The PDK used here is ASAP7 with modified .lib files: the timing, capacitance and power values were changed, while the .lef, .gds and wire RC files are unchanged. All results below are for the modified .lib, and differ from what the original PDK gives.

File: config.mk
export PLATFORM = asap7
export DESIGN_NAME = dsp_tiled_mac
export DESIGN_NICKNAME = d
export VERILOG_FILES = /design/src/rtl/dsp_pkg.sv /design/src/rtl/tile_mult.sv /design/src/rtl/dsp_tiled_mac.sv
export SDC_FILE = /design/constraint.sdc
export NUM_CORES = 1
export LEC_CHECK = 0
export ABC_AREA = 0
export CORE_MARGIN = 1
export CORE_UTILIZATION = 50
export CORNER = TC
export DETAILED_ROUTE_END_ITERATION = 8
export DONT_BUFFER_PORTS = 1
export GPL_ROUTABILITY_DRIVEN = 0
export MAX_ROUTING_LAYER = M5
export PLACE_DENSITY = 0.68
export SETUP_SLACK_MARGIN = 20.0
export SYNTH_ARGS = -nofsm -noshare
export SYNTH_HDL_FRONTEND = slang
export SYNTH_SLANG_ARGS = --single-unit
export TC_NLDM_LIB_FILES = /design/modified/asap7sc7p5t_AO_RVT_TT_nldm_211120.lib /design/modified/asap7sc7p5t_INVBUF_RVT_TT_nldm_220122.lib /design/modified/asap7sc7p5t_OA_RVT_TT_nldm_211120.lib /design/modified/asap7sc7p5t_SIMPLE_RVT_TT_nldm_211120.lib /design/modified/asap7sc7p5t_SEQ_RVT_TT_nldm_220123.lib
File: constraint.sdc
# times in ps, capacitances in fF
create_clock -name clk -period 2950 [get_ports clk]
set_input_delay 590 -clock clk [delete_from_list [all_inputs] [get_ports clk]]
set_output_delay 590 -clock clk [all_outputs]
set_load 1 [all_outputs]
File: src/rtl/dsp_pkg.sv
// dsp_pkg: shared mode encodings, FSM state type and step-count helper for dsp_tiled_mac.
package dsp_pkg;
    localparam logic [1:0] MODE_LL = 2'd0;
    localparam logic [1:0] MODE_LF = 2'd1;
    localparam logic [1:0] MODE_FF = 2'd2;

    typedef enum logic [1:0] {IDLE, RUN, DONE} state_t;

    function automatic int unsigned step_count(input logic [1:0] mode, input int unsigned nt);
        return mode == MODE_LL ? 1 : mode == MODE_LF ? nt : nt * nt;
    endfunction
endpackage

File: src/rtl/tile_mult.sv
// tile_mult: combinational TILE x TILE unsigned multiplier; hook for the Wallace/Dadda PPM reduction.
module tile_mult #(
    parameter int TILE = 16
) (
    input  logic [TILE-1:0]   a,
    input  logic [TILE-1:0]   b,
    output logic [2*TILE-1:0] p
);
    assign p = (2*TILE)'(a) * (2*TILE)'(b);
endmodule

File: src/rtl/dsp_tiled_mac.sv
// dsp_tiled_mac: multi-precision unsigned MAC issuing one TILE x TILE partial product per cycle
// into a wide accumulator that can be shifted and fed back as the next initial sum.
module dsp_tiled_mac
    import dsp_pkg::*;
#(
    parameter int WIDTH      = 32,
    parameter int TILE       = 16,
    parameter int ACC_W      = 2*WIDTH+8,
    parameter int SHIFT_BITS = 2
) (
    input  logic                  clk,
    input  logic                  rst_n,
    input  logic                  start,
    input  logic [1:0]            mode,
    input  logic [WIDTH-1:0]      aa,
    input  logic [WIDTH-1:0]      bb,
    input  logic [2*WIDTH-1:0]    cc,
    input  logic                  mac,
    input  logic [SHIFT_BITS-1:0] shift_amount,
    input  logic                  shift_dir,
    output logic                  busy,
    output logic [ACC_W-1:0]      out,
    output logic                  out_valid
);
    localparam int NT = WIDTH / TILE;
    localparam int IW = NT > 1 ? $clog2(NT) : 1;
    localparam int CW = $clog2(NT*NT+1);

    state_t            state;
    logic [1:0]        mode_r;
    logic [WIDTH-1:0]  aa_r, bb_r;
    logic [IW-1:0]     i, j;
    logic [CW-1:0]     cnt;
    logic [ACC_W-1:0]  acc, fb, pp_ext;
    logic [2*TILE-1:0] pp;
    logic              last;

    assign out = acc;

    tile_mult #(.TILE(TILE)) u_mult (
        .a(aa_r[int'(i)*TILE +: TILE]),
        .b(bb_r[int'(j)*TILE +: TILE]),
        .p(pp)
    );

    always_comb begin
        fb     = shift_dir ? acc >> shift_amount : acc << shift_amount;
        pp_ext = ACC_W'(pp) << ((int'(i) + int'(j)) * TILE);
        last   = cnt == CW'(step_count(mode_r, NT) - 1);
    end

    always_ff @(posedge clk or negedge rst_n) begin
        if (!rst_n) begin
            state     <= IDLE;
            mode_r    <= '0;
            aa_r      <= '0;
            bb_r      <= '0;
            i         <= '0;
            j         <= '0;
            cnt       <= '0;
            acc       <= '0;
            busy      <= 1'b0;
            out_valid <= 1'b0;
        end else begin
            case (state)
                IDLE: begin
                    out_valid <= 1'b0;
                    if (start) begin
                        aa_r   <= aa;
                        bb_r   <= bb;
                        mode_r <= mode;
                        acc    <= mac ? fb : ACC_W'(cc);
                        i      <= '0;
                        j      <= '0;
                        cnt    <= '0;
                        busy   <= 1'b1;
                        state  <= RUN;
                    end
                end
                RUN: begin
                    acc <= acc + pp_ext;
                    cnt <= cnt + CW'(1);
                    // j inner, i outer; mode 1 finishes before i ever advances
                    j   <= j == IW'(NT-1) ? '0 : j + IW'(1);
                    i   <= j == IW'(NT-1) ? i + IW'(1) : i;
                    if (last) begin
                        state     <= DONE;
                        out_valid <= 1'b1;
                    end
                end
                DONE: begin
                    out_valid <= 1'b0;
                    busy      <= 1'b0;
                    state     <= IDLE;
                end
                default: state <= IDLE;
            endcase
        end
    end
endmodule

File: asap7_excerpts/config.mk
# Some lines of asap7/config.mk
# The design's config.mk overrides what is set with ?=.
export DONT_USE_CELLS          = *x1p*_ASAP7* *xp*_ASAP7*
export DONT_USE_CELLS          += SDF* ICG*
export IO_PLACER_H             ?= M4
export IO_PLACER_V             ?= M5
export PLACE_DENSITY ?= 0.60
export MIN_ROUTING_LAYER       ?= M2
export MIN_CLK_ROUTING_LAYER   ?= M4
export MAX_ROUTING_LAYER       ?= M7
File: asap7_excerpts/tech.lef
# Some lines of asap7/lef/asap7_tech_1x_201209.lef
LAYER M2
  TYPE ROUTING ;
  DIRECTION HORIZONTAL ;
  WIDTH 0.018 ;
  PITCH 0.045 0.036 ;
END M2
LAYER M3
  TYPE ROUTING ;
  DIRECTION VERTICAL ;
  PITCH 0.036 ;
  WIDTH 0.018 ;
END M3
LAYER M4
  TYPE ROUTING ;
  DIRECTION HORIZONTAL ;
  PITCH 0.048 ;
  WIDTH 0.024 ;
END M4
LAYER M5
  TYPE ROUTING ;
  DIRECTION VERTICAL ;
  PITCH 0.048 ;
  WIDTH 0.024 ;
END M5
LAYER M6
  TYPE ROUTING ;
  DIRECTION HORIZONTAL ;
  PITCH 0.064 ;
  WIDTH 0.032 ;
END M6
LAYER M7
  TYPE ROUTING ;
  DIRECTION VERTICAL ;
  PITCH 0.064 ;
  WIDTH 0.032 ;
  TYPE ROUTING ;
  DIRECTION VERTICAL ;
END M7
# Some lines of asap7/lef/asap7sc7p5t_28_R_1x_220121a.lef
SITE asap7sc7p5t
  CLASS CORE ;
  SIZE 0.054 BY 0.270 ;
END asap7sc7p5t
File: asap7_excerpts/setRC.tcl
# Some lines of asap7/setRC.tcl
# Resistance in kohm and capacitance in fF, per um of wire. Final timing uses extracted values instead.
set_layer_rc -layer M2 -resistance 4.62311E-02 -capacitance 1.84542E-01
set_layer_rc -layer M3 -resistance 3.63251E-02 -capacitance 1.53955E-01
set_layer_rc -layer M4 -resistance 2.03083E-02 -capacitance 1.89434E-01
set_layer_rc -layer M5 -resistance 1.93005E-02 -capacitance 1.71593E-01
set_layer_rc -layer M6 -resistance 1.18619E-02 -capacitance 1.76146E-01
set_layer_rc -layer M7 -resistance 1.25311E-02 -capacitance 1.47030E-01
set_wire_rc -signal -resistance 3.23151E-02 -capacitance 1.73323E-01
set_wire_rc -clock -resistance 5.13971E-02 -capacitance 1.44549E-01
File: asap7_excerpts/modified/cells.lib
/* modified .lib: these are not the original PDK's values */
/* An excerpt, not the whole library; the values are the modified ones that the flow read. It holds,
   for a selection of cell families, the type with the most instances after synthesis. It also
   covers part of the worst setup path after synthesis. Delay tables are given for some arcs of that
   path, cut to the rows and columns near its slews and loads. Where several tables fit an arc's
   edges, the slowest sets its delay; tables that set no delay on this path are left out. The other
   tables are samples, cut to their first index points. All files have the units and conditions of
   the first. Everything else is left out. */
/* /design/modified/asap7sc7p5t_AO_RVT_TT_nldm_211120.lib (modified) */
library (asap7sc7p5t_AO_RVT_TT_nldm_211120) {
  delay_model : table_lookup;
  capacitive_load_unit (1,ff);
  leakage_power_unit : "1pW";
  time_unit : "1ps";
  voltage_unit : "1V";
  input_threshold_pct_fall : 50;
  input_threshold_pct_rise : 50;
  nom_voltage : 0.7;
  output_threshold_pct_fall : 50;
  output_threshold_pct_rise : 50;
  slew_lower_threshold_pct_fall : 10;
  slew_lower_threshold_pct_rise : 10;
  slew_upper_threshold_pct_fall : 90;
  slew_upper_threshold_pct_rise : 90;
  lu_table_template (delay_template_7x7_x1) {
    variable_1 : input_net_transition;
    variable_2 : total_output_net_capacitance;
  }
  cell (AO21x1_ASAP7_75t_R) {
    area : 0.08748;
    leakage_power () {
      value : 103.133;
    }
    pin (Y) {
      direction : output;
      function : "(A1 * A2) + (B)";
    }
    pin (A1) {
      direction : input;
      capacitance : 0.550465;
    }
    pin (A2) {
      direction : input;
      capacitance : 0.56432;
    }
    pin (B) {
      direction : input;
      capacitance : 0.56503;
    }
  }
  cell (AO21x2_ASAP7_75t_R) {
    area : 0.10206;
    pin (Y) {
      direction : output;
      function : "(A1 * A2) + (B)";
      timing () {
        related_pin : "A1";
        timing_sense : positive_unate;
        timing_type : combinational;
        cell_fall (delay_template_7x7_x1) {
          index_1 ("20, 40");
          index_2 ("1.44, 2.88");
          values ( \
            "42.3145, 47.3844", \
            "51.3418, 56.4436" \
          );
        }
      }
    }
    pin (A1) {
      direction : input;
      capacitance : 0.550776;
    }
    pin (A2) {
      direction : input;
      capacitance : 0.566082;
    }
    pin (B) {
      direction : input;
      capacitance : 0.566722;
    }
  }
}
/* /design/modified/asap7sc7p5t_INVBUF_RVT_TT_nldm_220122.lib (modified) */
library (asap7sc7p5t_INVBUF_RVT_TT_nldm_211120) {
  lu_table_template (delay_template_7x7_x1) {
    variable_1 : input_net_transition;
    variable_2 : total_output_net_capacitance;
  }
  cell (BUFx2_ASAP7_75t_R) {
    area : 0.0729;
    leakage_power () {
      value : 87.3126;
    }
    pin (Y) {
      direction : output;
      function : "A";
    }
    pin (A) {
      direction : input;
      capacitance : 0.550307;
    }
  }
  cell (BUFx6f_ASAP7_75t_R) {
    area : 0.1458;
    pin (Y) {
      direction : output;
      function : "A";
      timing () {
        related_pin : "A";
        timing_sense : positive_unate;
        timing_type : combinational;
        cell_fall (delay_template_7x7_x1) {
          index_1 ("20, 40, 80");
          index_2 ("5.76, 11.52, 23.04");
          values ( \
            "26.0616, 30.2438, 37.6869", \
            "32.8586, 37.1861, 44.6903", \
            "42.3058, 46.8139, 54.5124" \
          );
        }
      }
    }
    pin (A) {
      direction : input;
      capacitance : 1.23896;
    }
  }
  cell (INVx1_ASAP7_75t_R) {
    area : 0.04374;
    leakage_power () {
      value : 27.6258;
    }
    pin (Y) {
      direction : output;
      function : "!A";
      timing () {
        related_pin : "A";
        timing_sense : negative_unate;
        timing_type : combinational;
        cell_rise (delay_template_7x7_x1) {
          index_1 ("5, 10");
          index_2 ("0.72, 1.44, 2.88");
          values ( \
            "7.80508, 11.1206, 17.6003", \
            "9.83028, 13.126, 19.5636" \
          );
        }
      }
    }
    pin (A) {
      direction : input;
      capacitance : 0.570334;
    }
  }
}
/* /design/modified/asap7sc7p5t_OA_RVT_TT_nldm_211120.lib (modified) */
library (asap7sc7p5t_OA_RVT_TT_nldm_211120) {
  lu_table_template (delay_template_7x7_x1) {
    variable_1 : input_net_transition;
    variable_2 : total_output_net_capacitance;
  }
  cell (OA21x2_ASAP7_75t_R) {
    area : 0.10206;
    leakage_power () {
      value : 183.157;
    }
    pin (Y) {
      direction : output;
      function : "(A1 * B) + (A2 * B)";
      timing () {
        related_pin : "A1";
        timing_sense : positive_unate;
        timing_type : combinational;
        cell_fall (delay_template_7x7_x1) {
          index_1 ("40, 80, 160");
          index_2 ("1.44, 2.88, 5.76");
          values ( \
            "38.0418, 42.168, 48.999", \
            "46.1381, 50.5272, 57.5887", \
            "57.9769, 62.6639, 70.1038" \
          );
        }
      }
    }
    pin (A1) {
      direction : input;
      capacitance : 0.521403;
    }
    pin (A2) {
      direction : input;
      capacitance : 0.549798;
    }
    pin (B) {
      direction : input;
      capacitance : 0.538295;
    }
  }
}
/* /design/modified/asap7sc7p5t_SIMPLE_RVT_TT_nldm_211120.lib (modified) */
library (asap7sc7p5t_SIMPLE_RVT_TT_nldm_211120) {
  lu_table_template (delay_template_7x7_x1) {
    variable_1 : input_net_transition;
    variable_2 : total_output_net_capacitance;
  }
  power_lut_template (power_template_7x7_x1) {
    variable_1 : input_transition_time;
    variable_2 : total_output_net_capacitance;
  }
  cell (AND2x2_ASAP7_75t_R) {
    area : 0.08748;
    leakage_power () {
      value : 130.314;
    }
    pin (Y) {
      direction : output;
      function : "(A * B)";
    }
    pin (A) {
      direction : input;
      capacitance : 0.425327;
    }
    pin (B) {
      direction : input;
      capacitance : 0.463163;
    }
  }
  cell (AND5x2_ASAP7_75t_R) {
    area : 0.2916;
    pin (Y) {
      direction : output;
      function : "(A * B * C * D * E)";
      timing () {
        related_pin : "B";
        timing_sense : positive_unate;
        timing_type : combinational;
        cell_rise (delay_template_7x7_x1) {
          index_1 ("10, 20, 40");
          index_2 ("5.76, 11.52, 23.04");
          values ( \
            "77.4991, 99.5466, 139.455", \
            "81.4874, 103.538, 143.462", \
            "89.143, 111.287, 151.226" \
          );
        }
      }
    }
    pin (A) {
      direction : input;
      capacitance : 0.877725;
    }
    pin (B) {
      direction : input;
      capacitance : 0.835094;
    }
    pin (C) {
      direction : input;
      capacitance : 0.86048;
    }
    pin (D) {
      direction : input;
      capacitance : 0.833904;
    }
    pin (E) {
      direction : input;
      capacitance : 0.822742;
    }
  }
  cell (FAx1_ASAP7_75t_R) {
    area : 0.20412;
    leakage_power () {
      value : 205.823;
    }
    pin (CON) {
      direction : output;
      function : "(!A * !B) + (!A * !CI) + (!B * !CI)";
      timing () {
        related_pin : "B";
        timing_sense : negative_unate;
        timing_type : combinational;
        when : "(!A * CI)";
        cell_rise (delay_template_7x7_x1) {
          index_1 ("20, 40, 80");
          index_2 ("0.72, 1.44");
          values ( \
            "41.7842, 51.5566", \
            "52.1189, 62.0656", \
            "67.8397, 80.9846" \
          );
        }
      }
      internal_power () {
        related_pin : "CI";
        when : "(!A * B)";
        rise_power (power_template_7x7_x1) {
          index_1 ("5, 10");
          index_2 ("0.72, 1.44, 2.88");
          values ( \
            "0.231725, 0.232625, 0.233477", \
            "0.230086, 0.230878, 0.231926" \
          );
        }
      }
    }
    pin (SN) {
      direction : output;
      function : "(A * B * !CI) + (A * !B * CI) + (!A * B * CI) + (!A * !B * !CI)";
    }
    pin (A) {
      direction : input;
      capacitance : 1.60772;
    }
    pin (B) {
      direction : input;
      capacitance : 1.7571;
    }
    pin (CI) {
      direction : input;
      capacitance : 1.31512;
    }
  }
  cell (NAND2x1_ASAP7_75t_R) {
    area : 0.08748;
    leakage_power () {
      value : 48.3548;
    }
    pin (Y) {
      direction : output;
      function : "(!A) + (!B)";
      timing () {
        related_pin : "A";
        timing_sense : negative_unate;
        timing_type : combinational;
        cell_rise (delay_template_7x7_x1) {
          index_1 ("20, 40, 80");
          index_2 ("0.72, 1.44");
          values ( \
            "21.2634, 25.3186", \
            "28.7975, 34.1824", \
            "39.4081, 47.0441" \
          );
        }
      }
    }
    pin (A) {
      direction : input;
      capacitance : 0.940674;
    }
    pin (B) {
      direction : input;
      capacitance : 0.940814;
    }
  }
  cell (NOR2x1_ASAP7_75t_R) {
    area : 0.08748;
    leakage_power () {
      value : 47.5964;
    }
    pin (Y) {
      direction : output;
      function : "(!A * !B)";
      timing () {
        related_pin : "A";
        timing_sense : negative_unate;
        timing_type : combinational;
        cell_rise (delay_template_7x7_x1) {
          index_1 ("5, 10");
          index_2 ("0.72, 1.44, 2.88");
          values ( \
            "9.49606, 12.3667, 18.0219", \
            "11.0345, 13.9278, 19.6124" \
          );
        }
      }
      internal_power () {
        related_pin : "B";
        rise_power (power_template_7x7_x1) {
          index_1 ("5, 10, 20");
          index_2 ("0.72, 1.44");
          values ( \
            "0.148253, 0.151158", \
            "0.143552, 0.148023", \
            "0.140325, 0.142708" \
          );
        }
      }
    }
    pin (A) {
      direction : input;
      capacitance : 0.931265;
    }
    pin (B) {
      direction : input;
      capacitance : 0.945977;
    }
  }
  cell (OR2x2_ASAP7_75t_R) {
    area : 0.08748;
    leakage_power () {
      value : 147.182;
    }
    pin (Y) {
      direction : output;
      function : "(A) + (B)";
    }
    pin (A) {
      direction : input;
      capacitance : 0.491515;
    }
    pin (B) {
      direction : input;
      capacitance : 0.505141;
    }
  }
  cell (OR4x1_ASAP7_75t_R) {
    area : 0.10206;
    pin (Y) {
      direction : output;
      function : "(A) + (B) + (C) + (D)";
      timing () {
        related_pin : "D";
        timing_sense : positive_unate;
        timing_type : combinational;
        cell_fall (delay_template_7x7_x1) {
          index_1 ("10, 20");
          index_2 ("2.88, 5.76");
          values ( \
            "43.5066, 53.4537", \
            "45.2028, 55.1435" \
          );
        }
      }
    }
    pin (A) {
      direction : input;
      capacitance : 0.57829;
    }
    pin (B) {
      direction : input;
      capacitance : 0.535299;
    }
    pin (C) {
      direction : input;
      capacitance : 0.531344;
    }
    pin (D) {
      direction : input;
      capacitance : 0.550215;
    }
  }
  cell (TIEHIx1_ASAP7_75t_R) {
    area : 0.04374;
    leakage_power () {
      value : 0.850528;
    }
    pin (H) {
      direction : output;
      function : "1";
    }
  }
  cell (XNOR2x2_ASAP7_75t_R) {
    area : 0.16038;
    leakage_power () {
      value : 141.922;
    }
    pin (Y) {
      direction : output;
      function : "(A * B) + (!A * !B)";
      timing () {
        related_pin : "A";
        timing_sense : positive_unate;
        timing_type : combinational;
        when : "B";
        cell_rise (delay_template_7x7_x1) {
          index_1 ("5, 10");
          index_2 ("1.44, 2.88");
          values ( \
            "21.6738, 25.3315", \
            "22.8165, 26.4738" \
          );
        }
      }
    }
    pin (A) {
      direction : input;
      capacitance : 1.27418;
    }
    pin (B) {
      direction : input;
      capacitance : 1.23186;
    }
  }
}
/* /design/modified/asap7sc7p5t_SEQ_RVT_TT_nldm_220123.lib (modified) */
library (asap7sc7p5t_SEQ_RVT_TT_nldm_220123) {
  lu_table_template (delay_template_7x7) {
    variable_1 : input_net_transition;
    variable_2 : total_output_net_capacitance;
  }
  power_lut_template (passive_power_template_7x1) {
    variable_1 : input_transition_time;
  }
  cell (DFFASRHQNx1_ASAP7_75t_R) {
    area : 0.37908;
    leakage_power () {
      value : 274.127;
    }
    pin (QN) {
      direction : output;
      function : "IQN";
      timing () {
        related_pin : "CLK";
        timing_sense : non_unate;
        timing_type : rising_edge;
        cell_fall (delay_template_7x7) {
          index_1 ("5, 10, 20");
          index_2 ("1.44, 2.88");
          values ( \
            "52.901, 61.1667", \
            "54.4707, 62.7403", \
            "57.5274, 65.7986" \
          );
        }
      }
    }
    pin (CLK) {
      direction : input;
      capacitance : 0.425867;
      internal_power () {
        when : "(!D * !RESETN * !SETN * !QN)";
        rise_power (passive_power_template_7x1) {
          index_1 ("5, 10, 20");
          values ( \
            "0.160208, 0.158465, 0.155537" \
          );
        }
      }
    }
    pin (D) {
      direction : input;
      capacitance : 0.516745;
    }
    pin (RESETN) {
      direction : input;
      capacitance : 0.680607;
    }
    pin (SETN) {
      direction : input;
      capacitance : 0.993094;
    }
    ff (IQN,IQNN) {
      clear : "!SETN";
      clocked_on : "CLK";
      next_state : "!D";
      preset : "!RESETN";
    }
  }
}
# results with the modified .lib
### Word level (Yosys, flattened, before mapping)

Index checks and enable logic that the tools add are counted.

* $add $sub $neg: 6
* multipliers: 1
* equal/unequal tests: 7
* shifts and indexed selects: 5
* mux-type cells: 20
* reduce and logical (&&, ||, !) cells: 12

Operators by type and width (count)
* $mux W72: 3
* $pmux W72 S2: 1
* $add A72 B72 Y72: 1
* $shl A32 B6 Y72: 1
* $shl A72 B2 Y72: 1
* $shr A72 B2 Y72: 1
* $shiftx A32 B6 Y16: 2
* $mul A16 B16 Y32: 1
* $reduce_and A2 Y1: 5
* $mux W3: 3
* $pmux W1 S2: 4
* $ne A2 B2 Y1 const B: 3
* $pmux W3 S2: 1
* $reduce_bool A2 Y1: 3
* $mux W1: 5
* $eq A2 B1 Y1 const B: 2
* $logic_not A2 Y1: 2
* $mux W2: 2
* $pmux W2 S2: 1
* $add A3 B1 Y3 const B: 1
* $eq A3 B3 Y1: 1
* $reduce_and A3 Y1: 1
* $sub A3 B1 Y3 const B: 1
* $add A1 B1 Y1 const B: 2
* 3 further kinds: 3

* register bits after elaboration: 147
* input bits: 137
* output and inout bits: 74

### Longest topological paths before layout

* depth in word-level cells: 7
* gate-level depth with buffers: 40
* depth with buffers taken out: 33

### Modules after synthesis

A second synthesis with hierarchy kept.

* cell total of the unflattened synthesis: 3866
* area total of the unflattened synthesis: 435.782 um2

Modules (own cells, without submodules)
* dsp_tiled_mac: times used 1, cells each 2682, area an instance 310.583 um2, seq. area each 55.725 um2
* tile_mult: times used 1, cells each 1184, area an instance 125.198 um2, seq. area each 0.000 um2

### Worst setup path after synthesis

Ideal clock, no wire load.

* kind: reg2reg
* start point: register j
* end point: register acc[57] (netlist: out[57])
* library setup time: 25.5 ps
* data arrival time: 1894.2 ps
* data required time: 2924.5 ps
* setup slack: 1030.3 ps
* cell stages (with the launch flop): 38
* path buffers: 6
* clock period less this slack: 1919.7 ps
* cell sequence: DFFASRHQNx1 -> BUFx6f -> BUFx2 -> BUFx2 -> AND2x2 -> AO21x1 -> BUFx2 -> BUFx2 -> OR2x2 -> FAx1 -> FAx1 -> INVx1 -> FAx1 -> INVx1 -> FAx1 -> INVx1 -> FAx1 -> INVx1 -> [... 2 more ...] -> OR3x1 -> OA211x2 -> OAI21x1 -> AO21x1 -> AO21x1 -> BUFx2 -> AOI211x1 -> AO211x2 -> NAND2x1 -> AOI21x1 -> NAND2x1 -> AND5x2 -> AOI211x1 -> OA21x2 -> OR4x1 -> AO21x2 -> NAND2x1 -> AND5x2

* word-level cells in the longest chain between the ends: 5

RTL lines
* start, declared: RTL line dsp_tiled_mac.sv:32 `logic [IW-1:0] i, j;`
* start signal, assigned: RTL line dsp_tiled_mac.sv:84 `j <= j == IW'(NT-1) ? '0 : j + IW'(1);`
* $shiftx A32 B6 Y16: RTL line dsp_tiled_mac.sv:42 `.b(bb_r[int'(j)*TILE +: TILE]),`
* $mul A16 B16 Y32: RTL line tile_mult.sv:9 `assign p = (2*TILE)'(a) * (2*TILE)'(b);`
* $shl A32 B6 Y72 *: RTL line dsp_tiled_mac.sv:48 `pp_ext = ACC_W'(pp) << ((int'(i) + int'(j)) * TILE);`
* $add A72 B72 Y72 *: RTL line dsp_tiled_mac.sv:81 `acc <= acc + pp_ext;`
* $pmux W72 S2 *: RTL line dsp_tiled_mac.sv:65 `case (state)`
* end signal, assigned: RTL line dsp_tiled_mac.sv:72 `acc <= mac ? fb : ACC_W'(cc);`
* end signal, assigned: RTL line dsp_tiled_mac.sv:81
* end, declared: RTL line dsp_tiled_mac.sv:34 `logic [ACC_W-1:0] acc, fb, pp_ext;`

Mark *: on every way between the ends. The rest lies on a longest branch, timed or not.
A chain may end at the register's enable or synchronous reset.

### Final worst setup path

Ends and elaborated chain as after synthesis.

### Use of the excerpt's cells after synthesis

Cells by type
* INVx1: count 420, total area 18.371 um2
* NOR2x1: count 366, total area 32.018 um2
* AO21x1: count 361, total area 31.580 um2
* BUFx2: count 238, total area 17.350 um2
* NAND2x1: count 198, total area 17.321 um2
* FAx1: count 190, total area 38.783 um2
* AND2x2: count 185, total area 16.184 um2
* XNOR2x2: count 170, total area 27.265 um2
* OR2x2: count 165, total area 14.434 um2
* DFFASRHQNx1: count 147, total area 55.725 um2
* OA21x2: count 139, total area 14.186 um2
* OR4x1: count 39, total area 3.980 um2
* AO21x2: count 5, total area 0.510 um2
* AND5x2: count 2, total area 0.583 um2
* BUFx6f: count 2, total area 0.292 um2
* TIEHIx1: count 1, total area 0.044 um2
* other types (34): count 858, total area 110.050 um2
* total: count 3486, total area 398.676 um2

### Slew, load and delay along the worst setup path after synthesis

Ideal clock, no wire load.

* kind: reg2reg
* clock arrival at the launching flip-flop: 0.0 ps

Arcs
* DFFASRHQNx1: timing arc CLK->QN, edge in and out rise->fall, slew at the input 0.0 ps, output load 1.65 fF, cell delay 52.6 ps, arrival at the output 52.6 ps
* BUFx6f: timing arc A->Y, edge in and out fall->fall, slew at the input 26.7 ps, output load 7.57 fF, cell delay 29.7 ps, arrival at the output 82.2 ps
* BUFx2: timing arc A->Y, edge in and out fall->fall, slew at the input 15.2 ps, output load 5.89 fF, cell delay 33.9 ps, arrival at the output 116.1 ps
* BUFx2: timing arc A->Y, edge in and out fall->fall, slew at the input 26.8 ps, output load 4.24 fF, cell delay 35.0 ps, arrival at the output 151.1 ps
* AND2x2: timing arc A->Y, edge in and out fall->fall, slew at the input 21.2 ps, output load 0.57 fF, cell delay 40.2 ps, arrival at the output 191.3 ps
* AO21x1: timing arc B->Y, edge in and out fall->fall, slew at the input 12.3 ps, output load 2.00 fF, cell delay 40.5 ps, arrival at the output 231.8 ps
* BUFx2: timing arc A->Y, edge in and out fall->fall, slew at the input 26.7 ps, output load 7.52 fF, cell delay 41.3 ps, arrival at the output 273.1 ps
* BUFx2: timing arc A->Y, edge in and out fall->fall, slew at the input 32.9 ps, output load 8.43 fF, cell delay 45.3 ps, arrival at the output 318.5 ps
* OR2x2: timing arc A->Y, edge in and out fall->fall, slew at the input 36.3 ps, output load 1.32 fF, cell delay 27.7 ps, arrival at the output 346.1 ps
* FAx1: timing arc CI->SN, edge in and out fall->fall, slew at the input 10.7 ps, output load 1.76 fF, cell delay 96.3 ps, arrival at the output 442.4 ps
* FAx1: timing arc B->CON, edge in and out fall->rise, slew at the input 72.0 ps, output load 0.57 fF, cell delay 62.1 ps, arrival at the output 504.5 ps
* FAx1: timing arc CON->SN, edge in and out rise->fall, slew at the input 76.5 ps, output load 0.57 fF, cell delay 36.5 ps, arrival at the output 541.0 ps
* [... 19 more ...]
* AOI211x1: timing arc A1->Y, edge in and out rise->fall, slew at the input 32.5 ps, output load 4.81 fF, cell delay 65.2 ps, arrival at the output 1417.9 ps
* AO211x2: timing arc A2->Y, edge in and out fall->fall, slew at the input 104.0 ps, output load 0.94 fF, cell delay 53.7 ps, arrival at the output 1471.5 ps
* NAND2x1: timing arc B->Y, edge in and out fall->rise, slew at the input 15.7 ps, output load 1.95 fF, cell delay 23.4 ps, arrival at the output 1494.9 ps
* AOI21x1: timing arc A1->Y, edge in and out rise->fall, slew at the input 33.1 ps, output load 2.58 fF, cell delay 32.1 ps, arrival at the output 1527.0 ps
* NAND2x1: timing arc A->Y, edge in and out fall->rise, slew at the input 38.3 ps, output load 0.82 fF, cell delay 28.9 ps, arrival at the output 1555.9 ps
* AND5x2: timing arc E->Y, edge in and out rise->rise, slew at the input 28.9 ps, output load 0.88 fF, cell delay 72.1 ps, arrival at the output 1628.0 ps
* AOI211x1: timing arc A2->Y, edge in and out rise->fall, slew at the input 24.9 ps, output load 2.14 fF, cell delay 43.0 ps, arrival at the output 1671.0 ps
* OA21x2: timing arc A1->Y, edge in and out fall->fall, slew at the input 58.1 ps, output load 1.65 fF, cell delay 42.3 ps, arrival at the output 1713.3 ps
* OR4x1: timing arc D->Y, edge in and out fall->fall, slew at the input 15.6 ps, output load 3.31 fF, cell delay 45.9 ps, arrival at the output 1759.3 ps
* AO21x2: timing arc A1->Y, edge in and out fall->fall, slew at the input 28.4 ps, output load 2.46 fF, cell delay 49.7 ps, arrival at the output 1809.0 ps
* NAND2x1: timing arc A->Y, edge in and out fall->rise, slew at the input 21.8 ps, output load 0.84 fF, cell delay 22.6 ps, arrival at the output 1831.6 ps
* AND5x2: timing arc B->Y, edge in and out rise->rise, slew at the input 23.1 ps, output load 0.52 fF, cell delay 62.6 ps, arrival at the output 1894.2 ps

* data arrival time: 1894.2 ps
* data required time: 2924.5 ps
* setup slack: 1030.3 ps

# results with the modified .lib
==> flow_metrics.tcl <==
set metrics [dict create \
    cts_made_buffers 17 \
    hold_depth 1 \
    min_path_type "flop to flop" \
    start_util 0.504 \
    die_h_um 30.2 \
    tightest_slew_ps 364 \
    synth-simple-area-share 0.271 \
    rsz0062_at_grt "no" \
    min_period_ps 2207 \
    pin_count 211 \
    cts.sinks 147 \
    core_area_um2 792 \
    synth_compound_area_frac 0.285 \
    timing.rr.start "j$_DFFE_PN0P_" \
    max_freq_ghz 0.453 \
    drive_above_1_share 0.312 \
    dp_worst_setup_slack_ps 774 \
    synth_xor_area_frac 0.0933 \
    grt_max_degree 173 \
    dr.first_iter.drc_count 997 \
    hp-start "out[2]$_DFFE_PN0P_" \
    final_nets 3778 \
    skew_ps 23.3 \
    end_kind "flop" \
    route.m4.wl_um 1450 \
    setup_violations 0 \
    setup_ws_ps 743 \
    finalHoldViolations 0 \
    r2r_cells 31 \
    critPathSlowestCell "FAx1" \
    synth_comb_area_leader "compound AO/OA/AOI/OAI gates" \
    postRouteAntennaNets 0 \
    rows 104 \
    async_flop_share 1.00 \
    cts_hold_buf 0 \
    cts_resized 0 \
    r2r_end "out[57]$_DFFE_PN0P_" \
    cap_violations 0 \
    syn_to_final_growth_pct 1.97 \
    grt_pass1_vias 27600 \
    grt_usage 0.185 \
    port_buffers 0 \
    max-clock-path-buffers 2 \
    path_delay_family "adder cells" \
    antenna_cells 0 \
    avgSynthCellArea_um2 0.114 \
    insertion_delay_ps 107 \
    yosys.area_share.adder 0.119 \
    crit_path_start_kind "flop" \
    drc 0 \
    post-route-period-util 0.748 \
    via_per_inst 8.46 \
    drtPass1Iterations 4 \
    grt_remaining_overflow 0 \
    m3_length_um 5580 \
    path_clk_slew_ps 16 \
    maxSlewViolCount 85 \
    cp_slowest_stage_delay_ps 220 \
    dpl.hpwl_um 8580 \
    cts_tree "done" \
    synthCells 3486 \
    yosysSeqAreaShare 0.140 \
    syn_area_um2 399 \
    via_count 31500 \
    cp_max_fo 29 \
    cp.required_ps 3017 \
    whs_endpoint "out[2]$_DFFE_PN0P_" \
    yosysWarnings 1 \
    wl_m2_um 3610 \
    grt_pass1_wl_um 16300 \
    ys_seq_elements 147 \
    critical_path_class "flop to flop" \
    synth_cell_types 50 \
    synthFlopType "DFFASRHQNx1" \
    root_buffer "BUFx8" \
    status "finished with violations" \
    wl_per_cell_um 2.96 \
    cts_setup_buffers 0 \
    cts-htree-levels 4 \
    drt_wl_total_um 11000 \
    path_buf_inv 7 \
    dieArea_um2 914 \
    cp_data_arrival_time_ps 2275 \
    final.setup.tns_ps 0 \
    die_x_um 30.2 \
    violations "max-slew violations" \
    relSlewSlack -0.138 \
    r2r_setup_slack_ps 743 \
]
==> layout by cell type, fill, tap and decap left out, types with 39 or more instances in the layout <==
cell         instances
MAJx2               67
DFFASRHQNx1        147
FAx1               190
XNOR2x2            170
AO32x1              40
TIEHIx1            147
AND3x1              74
OR3x1               85
OA222x2             45
INVx1              417
NOR2x1             366
OA211x2             97
XOR2x2              62
OR2x2              165
AND2x2             185
OAI21x1             89
AOI21x1             79
OA21x2             139
AO21x1             361
OR4x1               39
NAND2x1            198
==> state kept, by name, summed over array words and instances (netlist names), 2 cells and up <==
name    flops
state       2
bb_r       32
out        72
cnt         3
mode_r      2
aa_r       32
==> layer usage <==
metal,share of wire,track usage,up-vias
M1,-,-,11100
M2,0.33,0.306,17800
M3,0.51,0.301,2320
M4,0.13,0.0517,259
M5,0.034,0.0329,0
M6,0,-,0
M7,0,-,-
==> Yosys cell counts (16+ instances only) <==
master,instances,area (um^2)
OR3x1,85,7.44
OR4x1,39,3.98
AOI211x1,29,5.07
BUFx2,238,17.4
OA222x2,45,7.87
DFFASRHQNx1,147,55.7
AND4x1,36,3.67
AO21x1,361,31.6
OA22x2,20,2.92
AO211x2,16,3.73
XOR2x2,62,9.94
INVx1,420,18.4
NOR2x1,366,32.0
NAND2x1,198,17.3
OA211x2,97,11.3
AND3x1,74,6.47
AND2x2,185,16.2
AO32x1,40,4.67
MAJx2,67,8.79
XNOR2x2,170,27.3
FAx1,190,38.8
AO221x1,21,3.06
OA21x2,139,14.2
OR2x2,165,14.4
NOR3x1,18,2.89
AOI21x1,79,9.21
OAI21x1,89,10.4
==> through the flow <==
step | instance area [um^2] | instances | util | hold WS [ps]
after floorplan | 405 | 3632 | - | 67.8
after global placement | 399 | 3691 | 0.504 | 71.5
after detailed placement | 399 | 3691 | 0.504 | 72.6
after CTS | 406 | 3722 | 0.513 | 72.3
after global routing | 407 | 3724 | 0.514 | 76.0
final | 407 | 3724 | 0.514 | 73.4
==> how the worst max path moves through the flow <==
| stage | from | to | slack (ps) | cells past startpoint |
|---|---|---|---|---|
| finish | j$_DFFE_PN0P_ | out[57]$_DFFE_PN0P_ | 743 | 31 |
| global route | j$_DFFE_PN0P_ | out[57]$_DFFE_PN0P_ | 651 | 31 |
| CTS | j$_DFFE_PN0P_ | out[57]$_DFFE_PN0P_ | 760 | 31 |
| detailed placement | j$_DFFE_PN0P_ | out[57]$_DFFE_PN0P_ | 774 | 31 |
| global placement | j$_DFFE_PN0P_ | out[57]$_DFFE_PN0P_ | 799 | 31 |
| floorplan | j$_DFFE_PN0P_ | out[57]$_DFFE_PN0P_ | 1030 | 37 |
==> cell families (layout without fill, tap and decap cells) <==
logic type	count (synthesis)	count (layout)
flip-flops	147	147
other	1	147
AO/OA/AOI/OAI	994	994
buffers and inverters	665	496
adder cells (fa/ha/maj)	257	257
AND/OR/NAND/NOR	1190	1190
XOR/XNOR	232	232
==> layout make-up <==
cell class              count  area, um^2
fillers                  4454         385
tie cells                 147        6.43
clock inverters            12        2.01
multi-input cells        2673         306
repair buffers             44        4.11
well taps                 261        7.61
flip-flops and latches    147        55.7
inverters                 421        18.5
clock buffers              19        5.69
==> worst reg2reg max path: cells and delay by family (launching register included) <==
kind,cells,stage delay (ps)
flip-flops,1,126
AND/OR/NAND/NOR,9,482
buffers and inverters,7,274
adder cells (fa/ha/maj),6,690
AO/OA/AOI/OAI,9,604
Power is not shown: default switching activity piles up to over one toggle a cycle in this logic, so the estimate is an artifact.
